==> src/rtl/mul_sequencer_if.sv <==
// Signal bundle between the MUL sequencer, the control unit/register file and the
// sequential 8x8 multiplier. The sequencer takes the slave side.
interface mul_sequencer_if;
    logic       op_valid;
    logic       op_ready;
    logic [7:0] ac_in;
    logic [7:0] x_in;
    logic       mul_start;
    logic [7:0] mul_multiplicand;
    logic [7:0] mul_multiplier;
    logic [7:0] mul_product_low;
    logic [7:0] mul_product_high;
    logic       mul_done;
    logic       ac_we;
    logic [7:0] ac_wdata;
    logic       y_we;
    logic [7:0] y_wdata;
    logic       flag_we;
    logic       flag_n;
    logic       flag_z;
    logic       flag_c;
    logic       stall;
    logic       op_done;
    logic       timeout_err;

    modport master (
        output op_valid, ac_in, x_in, mul_product_low, mul_product_high, mul_done,
        input  op_ready, mul_start, mul_multiplicand, mul_multiplier,
               ac_we, ac_wdata, y_we, y_wdata, flag_we, flag_n, flag_z, flag_c,
               stall, op_done, timeout_err
    );

    modport slave (
        input  op_valid, ac_in, x_in, mul_product_low, mul_product_high, mul_done,
        output op_ready, mul_start, mul_multiplicand, mul_multiplier,
               ac_we, ac_wdata, y_we, y_wdata, flag_we, flag_n, flag_z, flag_c,
               stall, op_done, timeout_err
    );
endinterface

==> src/rtl/mul_sequencer.sv <==
// Issue/writeback sequencer around the sequential multiplier: latches operands,
// starts the multiplier, waits for done under a watchdog and writes the product back.
module mul_sequencer #(
    parameter int TIMEOUT_CYCLES = 15,
    parameter bit WRITE_HIGH     = 1'b1
) (
    input logic         clk,
    input logic         reset,
    mul_sequencer_if.slave bus
);
    typedef enum logic [2:0] {IDLE, ISSUE, WAIT, WB, ERR} state_t;

    localparam logic [7:0] TIMEOUT_LIMIT = 8'(TIMEOUT_CYCLES);

    state_t      state_reg, state_next;
    logic [7:0]  count_reg, count_next;
    logic [7:0]  mcand_reg, mplier_reg;
    logic [15:0] result_reg;
    logic        accept, capture, wb_active;
    logic [7:0]  wdata_lo, wdata_hi;

    assign accept    = (state_reg == IDLE) && bus.op_valid;
    assign capture   = (state_reg == WAIT) && bus.mul_done;
    assign wb_active = (state_reg == WB);

    always_ff @(posedge clk) begin
        if (reset) begin
            state_reg  <= IDLE;
            count_reg  <= 8'd0;
            mcand_reg  <= 8'd0;
            mplier_reg <= 8'd0;
            result_reg <= 16'd0;
        end else begin
            state_reg <= state_next;
            count_reg <= count_next;
            if (accept) begin
                mcand_reg  <= bus.ac_in;
                mplier_reg <= bus.x_in;
            end
            if (capture) begin
                result_reg <= {bus.mul_product_high, bus.mul_product_low};
            end
        end
    end

    // A done pulse in the same cycle the watchdog expires still wins.
    always_comb begin
        state_next = state_reg;
        count_next = count_reg;
        case (state_reg)
            IDLE:  if (bus.op_valid) state_next = ISSUE;
            ISSUE: begin
                count_next = 8'd0;
                state_next = WAIT;
            end
            WAIT: begin
                count_next = count_reg + 8'd1;
                if (bus.mul_done) begin
                    state_next = WB;
                end else if (count_next == TIMEOUT_LIMIT) begin
                    state_next = ERR;
                end
            end
            WB:      state_next = IDLE;
            ERR:     state_next = IDLE;
            default: state_next = IDLE;
        endcase
    end

    // Write data is forced to zero outside writeback so idle outputs read as 0.
    for (genvar gi = 0; gi < 8; gi++) begin : g_wdata
        assign wdata_lo[gi] = result_reg[gi]     & wb_active;
        assign wdata_hi[gi] = result_reg[gi + 8] & wb_active;
    end

    always_comb begin
        bus.op_ready         = (state_reg == IDLE);
        bus.stall            = (state_reg != IDLE);
        bus.mul_start        = (state_reg == ISSUE);
        bus.mul_multiplicand = mcand_reg;
        bus.mul_multiplier   = mplier_reg;
        bus.ac_we            = wb_active;
        bus.flag_we          = wb_active;
        bus.op_done          = wb_active;
        bus.y_we             = wb_active && WRITE_HIGH;
        bus.ac_wdata         = wdata_lo;
        bus.y_wdata          = wdata_hi;
        bus.flag_n           = wdata_lo[7];
        bus.flag_z           = wb_active && (result_reg == 16'd0);
        bus.flag_c           = |wdata_hi;
        bus.timeout_err      = (state_reg == ERR);
    end
endmodule

==> src/flat_wrapper.sv <==
// flat-port wrapper written by rule: the top's interface ports become plain ports
module mul_sequencer_flat 
#(
    parameter int TIMEOUT_CYCLES = 15,
    parameter bit WRITE_HIGH     = 1'b1
)
  (clk, reset, bus_op_valid, bus_ac_in, bus_x_in, bus_mul_product_low, bus_mul_product_high, bus_mul_done, bus_op_ready, bus_mul_start, bus_mul_multiplicand, bus_mul_multiplier, bus_ac_we, bus_ac_wdata, bus_y_we, bus_y_wdata, bus_flag_we, bus_flag_n, bus_flag_z, bus_flag_c, bus_stall, bus_op_done, bus_timeout_err);
  mul_sequencer_if bus_i ();
  input logic clk;
  input logic reset;
  input wire logic [$bits(bus_i.op_valid)-1:0] bus_op_valid;
  input wire logic [$bits(bus_i.ac_in)-1:0] bus_ac_in;
  input wire logic [$bits(bus_i.x_in)-1:0] bus_x_in;
  input wire logic [$bits(bus_i.mul_product_low)-1:0] bus_mul_product_low;
  input wire logic [$bits(bus_i.mul_product_high)-1:0] bus_mul_product_high;
  input wire logic [$bits(bus_i.mul_done)-1:0] bus_mul_done;
  output wire logic [$bits(bus_i.op_ready)-1:0] bus_op_ready;
  output wire logic [$bits(bus_i.mul_start)-1:0] bus_mul_start;
  output wire logic [$bits(bus_i.mul_multiplicand)-1:0] bus_mul_multiplicand;
  output wire logic [$bits(bus_i.mul_multiplier)-1:0] bus_mul_multiplier;
  output wire logic [$bits(bus_i.ac_we)-1:0] bus_ac_we;
  output wire logic [$bits(bus_i.ac_wdata)-1:0] bus_ac_wdata;
  output wire logic [$bits(bus_i.y_we)-1:0] bus_y_we;
  output wire logic [$bits(bus_i.y_wdata)-1:0] bus_y_wdata;
  output wire logic [$bits(bus_i.flag_we)-1:0] bus_flag_we;
  output wire logic [$bits(bus_i.flag_n)-1:0] bus_flag_n;
  output wire logic [$bits(bus_i.flag_z)-1:0] bus_flag_z;
  output wire logic [$bits(bus_i.flag_c)-1:0] bus_flag_c;
  output wire logic [$bits(bus_i.stall)-1:0] bus_stall;
  output wire logic [$bits(bus_i.op_done)-1:0] bus_op_done;
  output wire logic [$bits(bus_i.timeout_err)-1:0] bus_timeout_err;
  assign bus_i.op_valid = bus_op_valid;
  assign bus_i.ac_in = bus_ac_in;
  assign bus_i.x_in = bus_x_in;
  assign bus_i.mul_product_low = bus_mul_product_low;
  assign bus_i.mul_product_high = bus_mul_product_high;
  assign bus_i.mul_done = bus_mul_done;
  assign bus_op_ready = bus_i.op_ready;
  assign bus_mul_start = bus_i.mul_start;
  assign bus_mul_multiplicand = bus_i.mul_multiplicand;
  assign bus_mul_multiplier = bus_i.mul_multiplier;
  assign bus_ac_we = bus_i.ac_we;
  assign bus_ac_wdata = bus_i.ac_wdata;
  assign bus_y_we = bus_i.y_we;
  assign bus_y_wdata = bus_i.y_wdata;
  assign bus_flag_we = bus_i.flag_we;
  assign bus_flag_n = bus_i.flag_n;
  assign bus_flag_z = bus_i.flag_z;
  assign bus_flag_c = bus_i.flag_c;
  assign bus_stall = bus_i.stall;
  assign bus_op_done = bus_i.op_done;
  assign bus_timeout_err = bus_i.timeout_err;
  mul_sequencer #(.TIMEOUT_CYCLES(TIMEOUT_CYCLES), .WRITE_HIGH(WRITE_HIGH)) u_core (.clk(clk), .reset(reset), .bus(bus_i));
endmodule
==> config.mk <==
export PLATFORM = ihp-sg13g2
export DESIGN_NAME = mul_sequencer_flat
export DESIGN_NICKNAME = d
export VERILOG_FILES = /design/src/rtl/mul_sequencer_if.sv /design/src/rtl/mul_sequencer.sv /design/src/flat_wrapper.sv
export SDC_FILE = /design/constraint.sdc
export NUM_CORES = 1
export LEC_CHECK = 0
export BUFFER_PORTS_ARGS = -buffer_cell sg13g2_buf_2
export CORE_ASPECT_RATIO = 0.8
export CORE_MARGIN = 22
export CORE_UTILIZATION = 35
export CTS_CLUSTER_DIAMETER = 80
export DETAILED_ROUTE_END_ITERATION = 12
export GPL_TIMING_DRIVEN = 0
export MAX_ROUTING_LAYER = Metal4
export PLACE_DENSITY = 0.59
export SYNTH_ARGS = -nofsm -noshare
export SYNTH_HDL_FRONTEND = slang
export SYNTH_SLANG_ARGS = --single-unit
==> constraint.sdc <==
create_clock -name clk -period 2.35 [get_ports clk]
set_input_delay 0.47 -clock clk [delete_from_list [all_inputs] [get_ports clk]]
set_output_delay 0.47 -clock clk [all_outputs]
set_load 0.02 [all_outputs]
* Word level (Yosys, flattened, before mapping)
Index checks and enable logic that the tools add are counted.
** Storage, ports and cells
- Register bits :: 43
- Output and inout bits :: 43
- Logic and storage cells :: 43
** Operators by class
- Add/sub/neg operators :: 1
- Eq/ne operators :: 7
- Mux-type cells :: 5
- Bitwise operators :: 16
- Reductions and logical operators :: 9
** Operator list (number)
- 1-bit bitwise AND :: 16
- 16-bit logical NOT :: 1
- 8-bit case mux with 2 select lines :: 1
- 3-bit two-way mux :: 3
- 3-bit case mux with 3 select lines :: 1
- 8-bit by 1-bit adder with 8-bit output (second input constant) :: 1
- 8-bit by 4-bit == test with 1-bit output (second input constant) :: 1
- 8-bit OR reduction :: 1
- 3-bit by 2-bit == test with 1-bit output (second input constant) :: 2
- 3-bit by 1-bit == test with 1-bit output (second input constant) :: 1
- 3-bit == test (second input constant) :: 1
- 1-bit logical AND :: 3
- 3-bit logical NOT :: 1
- 3-bit != test (second input constant) :: 1
- 3-bit nonzero test :: 1
- 2-bit != test (second input constant) :: 1
- 2-bit AND reduction :: 1
- 2-bit nonzero test :: 1

* Depth between registers and ports, before layout
Gate-level depths: netlist of run 1.
- Depth after elaboration :: 5
- Depth in mapped cells :: 7
- Depth with buffers taken out :: 4

* Worst setup path before layout of run 1
Ideal clock, no wire load.
- Kind :: reg-to-output
- Start :: register u_core.state_reg[0]
- End :: output bus_ac_wdata[0]
- Arrival time :: 803 ps
- Data required time :: 1880 ps
- Setup slack :: 1077 ps
- Cell stages (with the launch flop) :: 6
- Path through :: dfrbpq_1 buf_4 nand2_2 nor2_2 buf_2 and2_1
** On the way
- Cells in the longest elaborated chain, start to end :: 2
** Ends and longest elaborated chain
- from (decl) :: line mul_sequencer.sv:15 : state_t state_reg, state_next;
- from (signal assigned) :: line mul_sequencer.sv:34 : state_reg <= state_next;
- 3-bit by 2-bit == test with 1-bit output :: line mul_sequencer.sv:24 : assign wb_active = (state_reg == WB);
- net bus_ac_we :: line flat_wrapper.sv:21 : output wire logic [$bits(bus_i.ac_we)-1:0] bus_ac_we;
- 1-bit bitwise AND :: line mul_sequencer.sv:72 : assign wdata_lo[gi] = result_reg[gi] & wb_active;
- to (decl) :: line flat_wrapper.sv:22 : output wire logic [$bits(bus_i.ac_wdata)-1:0] bus_ac_wdata;
The timed path passes the listed nets, and every way through them passes these cells.

* Worst setup path after layout of run 1
- Start :: register u_core.state_reg[0]
- End :: output bus_y_wdata[2]
** On the way
- Cells in the longest elaborated chain, start to end :: 2
** Ends and longest elaborated chain
- 3-bit by 2-bit == test with 1-bit output :: line mul_sequencer.sv:24
- 1-bit bitwise AND :: line mul_sequencer.sv:73 : assign wdata_hi[gi] = result_reg[gi + 8] & wb_active;
- to (decl) :: line flat_wrapper.sv:24 : output wire logic [$bits(bus_i.y_wdata)-1:0] bus_y_wdata;
Every way passes these cells.

==> impl_metrics.ini, run 1 <==
[run_status]
status = finished, final reports clean

[finish]
fill_cells = 725
design_area_sq_um = 5396
largest_reg_flops = 16
syn2layout_area_growth_pct = 30.78
antenna_cells = 0
finalNetCount = 447
post_route_cells_drive_above_1_share = 0.2512
layout.cells.non_filler = 414

[clocking]
clk_latency_ns = 0.23
clockRootBuffer = buf_4
tritoncts = built
path_clk_slew_ns = 0.04
cts-resized-gates = 0
htreeDepth = 3
cts.sinks = 43
postCtsSetupBuffers = 0
hold_buffers = 0
clockBufferDepth = 2
cts_buffers = 9

[drt]
wire_per_inst_um = 23.15
vias_per_cell = 5.167
dr.pass1.iters = 4
drcViolationCount = 0
drt_wl_total_um = 9586
vias = 2139
ant_nets = 0
first_iter_violations = 79

[timing]
finalHoldViolations = 0
max_slew_margin = 0.9046
tightest_slew_ns = 0.2392
drv_fanout = 0
rsz0062_at_grt = no
post-route-period-util = 0.7737
setup_slack_ns = 0.5319
setup_tns_ns = 0
setup_violations = 0
max_freq_ghz = 0.5500
min_period_ns = 1.818
finClkSkew_ns = 0.004522
slew_viol_final = 0

[grt]
grt_pass1_vias = 2364
antenna_found_initial = 0
grt_usage = 0.08000
grt_max_degree = 9
grt_pass1_wl_um = 14770
grt-ovfl-total = 0

[pwr]
powerDensity_nw_per_um2 = 283.7
p_int_w = 0.001248
switchingPower_w = 0.0002830
pwr-share-seq = 0.679
power.share.combinational = 0.114
leakagePower_nw = 393.6
switching_share = 0.1848
clockPowerShare = 0.207
ir_worst_vdd_v = 0.002467

[die]
pin_count = 79
well_tap_count = 0
rows = 25
fp.dieH_um = 141.1
die_width_um = 165.4
core_area_sq_um = 11430
start_util = 0.3610
die_area_sq_um = 23340

[critical_path]
reg2reg_from = u_core.state_reg[1]
crit_path_max_fanout = 8
arrival_ns = 1.35
worst_setup_path_end_kind = output port
cp.required_ns = 1.88
rr_worst_depth = 9
worst_setup_path_start_kind = flop
critPathCapture = bus_y_wdata[2]
crit_type = flop to output port
reg2reg_to = u_core.bus.mul_multiplier[6]
r2r_slack_ns = 1.06
startpoint = u_core.state_reg[0]

[logic_synthesis]
yosys_warnings = 1
ys.flop_type = dfrbpq_1
syn_inst = 266
ys_types = 31
seq_area_frac_synth = 0.5106
netlist_area_sq_um = 4126
ys_ff_latch = 43
syn_area_per_cell_sq_um = 15.51

[place]
hpwl_um = 7732
place.gp.congestion = 0.6771
placed_area_sq_um = 5238
dp.cells = 400
dp_slack_ns = 0.7639
portBuffers = 77

[run]
max_cap_violations = 0

[hold_path]
hold_class = flop to flop
==> worst min path at each step <==
stage | start | to | cells after the start
2_1_floorplan | u_core.result_reg[12] | u_core.result_reg[12] | 2
3_3_place_gp | u_core.bus.mul_multiplier[6] | u_core.bus.mul_multiplier[6] | 2
3_5_place_dp | u_core.bus.mul_multiplier[4] | u_core.bus.mul_multiplier[4] | 2
4_1_cts | u_core.bus.mul_multiplier[4] | u_core.bus.mul_multiplier[4] | 2
5_1_grt | u_core.bus.mul_multiplicand[0] | u_core.bus.mul_multiplicand[0] | 2
6_report | u_core.bus.mul_multiplicand[0] | u_core.bus.mul_multiplicand[0] | 2
==> layer usage <==
| metal | wire length [um] | global-route usage | vias to the layer above | part of all wire |
|---|---|---|---|---|
| Metal3 | 4346 | 0.09668 | 20 | 0.45 |
| Metal2 | 5173 | 0.1386 | 947 | 0.54 |
| Metal4 | 66 | 0 | 0 | 0.0069 |
| Metal1 | - | - | 1172 | - |
| Metal5 | 0 | - | - | 0 |
==> power by group through the flow <==
stage          sequential, W  clock, W  combinational (W)
2_1_floorplan        0.00106         0          0.0000941
3_3_place_gp         0.00105         0           0.000169
3_5_place_dp         0.00105         0           0.000176
4_1_cts              0.00104  0.000333           0.000177
5_1_grt              0.00104  0.000359           0.000194
6_report             0.00104  0.000317           0.000175
==> synthesized netlist by cell type (2+ instances only) <==
master | n | share of area
a21oi_1 | 41 | 0.090
a22oi_1 | 3 | 0.0079
and2_1 | 22 | 0.048
and3_1 | 2 | 0.0062
buf_1 | 11 | 0.019
buf_2 | 5 | 0.011
buf_4 | 3 | 0.011
buf_8 | 3 | 0.017
dfrbpq_1 | 43 | 0.51
inv_1 | 6 | 0.0079
mux2_1 | 3 | 0.013
nand2_1 | 68 | 0.12
nand2_2 | 2 | 0.0053
nand2b_1 | 3 | 0.0066
nand3_1 | 5 | 0.011
nand4_1 | 3 | 0.0079
nor2_1 | 5 | 0.0088
nor2_2 | 2 | 0.0053
nor2b_1 | 4 | 0.0088
nor3_1 | 5 | 0.011
nor4_1 | 6 | 0.016
o21ai_1 | 9 | 0.020
or2_1 | 2 | 0.0044
or4_1 | 3 | 0.011
==> through the flow <==
| step | util | power (W) | hold slack [ns] |
|---|---|---|---|
| after floorplan | - | 0.001154 | 0.2863 |
| after global placement | 0.4487 | 0.001221 | 0.2857 |
| after detailed placement | 0.4583 | 0.001229 | 0.2902 |
| after CTS | 0.4721 | 0.001549 | 0.3042 |
| after global routing | 0.4721 | 0.001594 | 0.3177 |
| final | 0.4721 | 0.001531 | 0.3003 |
==> kinds of logic (layout without fill, tap and decap cells) <==
kind of cell | after synthesis | in the layout | share of synthesized area
muxes | 3 | 3 | 0.01319
buffers and inverters | 28 | 134 | 0.06596
DFF | 43 | 43 | 0.5106
AOI/OAI and AO/OA | 55 | 55 | 0.1244
and+or+nand+nor | 136 | 136 | 0.2841
other | 1 | 43 | 0.001759
==> worst max-delay path: stages (launching register included) <==
cell	delay (ns)
dfrbpq_1	0.18
buf_4	0.11
nand2_2	0.12
nor2_2	0.08
buf_1	0.16
buf_2	0.11
buf_1	0.14
and2_1	0.12
buf_2	0.10
==> area by class of cell <==
class / count / area, sq um / area share
buffer: 22 / 239.5 / 0.04438
timing repair buffer: 92 / 807.4 / 0.1496
clock buffer: 9 / 130.6 / 0.02421
tie: 43 / 312.1 / 0.05783
sequential: 43 / 2107 / 0.3904
multi-input combinational: 194 / 1740 / 0.3225
inverter: 6 / 32.66 / 0.006052
clock inverter: 5 / 27.22 / 0.005044
==> cells in the final DEF, fill, tap and decap left out, drive strengths merged <==
master	instances
a21o	1
a21oi	42
a22oi	3
and2	22
and3	2
and4	2
buf	123
dfrbpq	43
inv	11
mux2	3
nand2	70
nand2b	3
nand3	5
nand3b	1
nand4	3
nor2	7
nor2b	4
nor3	6
nor4	6
o21ai	9
or2	2
or4	3
tiehi	43
Note: power is estimated with default switching activity, not from simulation.
==> inputs of run 2 (changes only) <==
clock period = 1.7 ns   (was 2.35 ns; I/O delays follow)
==> run 2 against run 1 <==
Against the previous run:
- design area increased by 0.74%
- wire length about the same
- clock power up 38%
- die area is the same
- worst setup slack got worse by 0.43 ns
- critical path depth stayed put
- sequential share of layout area decreased by 0.29 points
- non-clock buffer count up 5
==> impl_metrics.ini, run 2 (synthesis gave the netlist of run 1 again) <==
[run_status]
status = finished, final reports clean

[pwr]
clockPowerShare = 0.207
switchingPower_w = 0.0003923
power.share.combinational = 0.116
powerDensity_nw_per_um2 = 390.1
ir_worst_vdd_v = 0.003772
p_int_w = 0.001728
pwr-share-seq = 0.678
switching_share = 0.1850
leakagePower_nw = 391.6

[finish]
design_area_sq_um = 5436
final_common_cell = buf_2
final_cell_mix = buf_2, nand2_1, dfrbpq_1, tiehi, a21oi_1
largest_reg_flops = 16
fill_cells = 723
finalNetCount = 452
antenna_cells = 0
syn2layout_area_growth_pct = 31.75
post_route_cells_drive_above_1_share = 0.2530

[drt]
wire_per_inst_um = 22.87
drcViolationCount = 0
drt_wl_total_um = 9581
vias = 2153
ant_nets = 0
dr.pass1.iters = 4
vias_per_cell = 5.138
first_iter_violations = 68

[clocking]
clockRootBuffer = buf_4
hold_buffers = 0
clk_latency_ns = 0.23
clockBufferDepth = 2
htreeDepth = 3
path_clk_slew_ns = 0.05
cts_buffers = 9
tritoncts = built
cts.sinks = 43

[hold_path]
hold_depth = 3
hold_start = bus_mul_product_low[1]
hold_class = primary input to flop
min_to = u_core.result_reg[1]

[critical_path]
crit_top_cell = buf_2
reg2reg_to = u_core.bus.mul_multiplier[6]
rr_worst_depth = 9
crit_buf_inv = 5
path_cells = inv_1, nand2_2, nor2_2, buf_2, buf_2, buf_1, and2_1, buf_2
crit_path_max_fanout = 8
crit_family = buffers and inverters
cp.required_ns = 1.36
arrival_ns = 1.26
reg2reg_from = u_core.state_reg[1]
r2r_slack_ns = 0.40
worst_setup_path_end_kind = output port
crit_slowest_cell = dfrbpq_1
worst_setup_path_start_kind = flop
crit_path_max_incr_delay_ns = 0.22
crit_type = flop to output port

[grt]
grt-ovfl-total = 0
grt_pass1_vias = 2360
antenna_found_initial = 0
grt_usage = 0.07994
grt_max_degree = 9
grt_pass1_wl_um = 14750

[timing]
setup_violations = 0
tightest_slew_ns = 0.2195
finalHoldViolations = 0
min_period_ns = 1.595
max_freq_ghz = 0.6268
finClkSkew_ns = 0.004763
drv_fanout = 0
slew_viol_final = 0
post-route-period-util = 0.9384
holdWs_ns = 0.2710
max_slew_margin = 0.9125
rsz0062_at_grt = no
setup_tns_ns = 0

[die]
rows = 25
die_width_um = 165.4
well_tap_count = 0
pin_count = 79
start_util = 0.3610
die_area_sq_um = 23340
fp.dieH_um = 141.1
core_area_sq_um = 11430

[place]
placed_area_sq_um = 5238
portBuffers = 77
place.gp.congestion = 0.6771
hpwl_um = 7732

[run]
max_cap_violations = 0
==> run 2: cell types whose count changed in the layout (fill, tap and decap cells not counted), sizes merged <==
cell,delta
buf,+5
==> run 2: stage by stage <==
stage	std cells	utilization	setup WS, ns	total power (W)
floorplan	308	-	0.5567	0.001595
global placement	385	0.4487	0.3588	0.001687
detailed placement	400	0.4583	0.2439	0.001699
CTS	414	0.4722	0.03296	0.002141
global route	419	0.4756	0.0005740	0.002208
finish	419	0.4756	0.1047	0.002120
==> run 2: routing by layer <==
layer,wire [um],up-vias,GRT usage
Metal1,-,1180,-
Metal2,5143,951,0.1386
Metal3,4370,22,0.09653
Metal4,68,0,0
Metal5,0,-,-
==> run 2: final cells by class <==
type / count / area [sq um] / area share
Tie cell: 43 / 312.1 / 0.05741
Clock inverter: 5 / 27.22 / 0.005007
Clock buffer: 9 / 130.6 / 0.02403
Timing Repair Buffer: 97 / 847.3 / 0.1559
Multi-Input combinational cell: 194 / 1740 / 0.3201
Inverter: 6 / 32.66 / 0.006008
Sequential cell: 43 / 2107 / 0.3875
Buffer: 22 / 239.5 / 0.04406
==> run 2: timing repair <==
item / 4_1_cts / 5_1_grt
pin swaps: 0 / 1
hold endpoints to repair: 0 / 0
setup buffers: 0 / 5
resized for setup: 1 / 1
endpoints found under the setup margin: 4 / 11
==> run 2: how the worst max path moves through the flow <==
stage / startpoint / endpoint / cells past startpoint
floorplan: u_core.state_reg[0] / bus_ac_wdata[0] / 5
global placement: u_core.state_reg[0] / bus_y_wdata[6] / 6
detailed placement: u_core.state_reg[0] / bus_y_wdata[2] / 8
CTS: u_core.state_reg[0] / bus_y_wdata[2] / 8
global route: u_core.state_reg[2] / bus_y_wdata[0] / 8
finish: u_core.state_reg[2] / bus_y_wdata[6] / 8
==> run 2: worst min-delay path, cell delays in order <==
cell     delay, ns
buf_2         0.06
nand2_1       0.03
a21oi_1       0.04
==> run 2: power by group through the flow <==
stage          Clock (W)  Sequential [W]  Combinational (W)
5_1_grt         0.000497         0.00144           0.000273
6_report        0.000438         0.00144           0.000246
2_1_floorplan          0         0.00147           0.000130
3_5_place_dp           0         0.00146           0.000243
3_3_place_gp           0         0.00145           0.000234
4_1_cts         0.000460         0.00144           0.000244
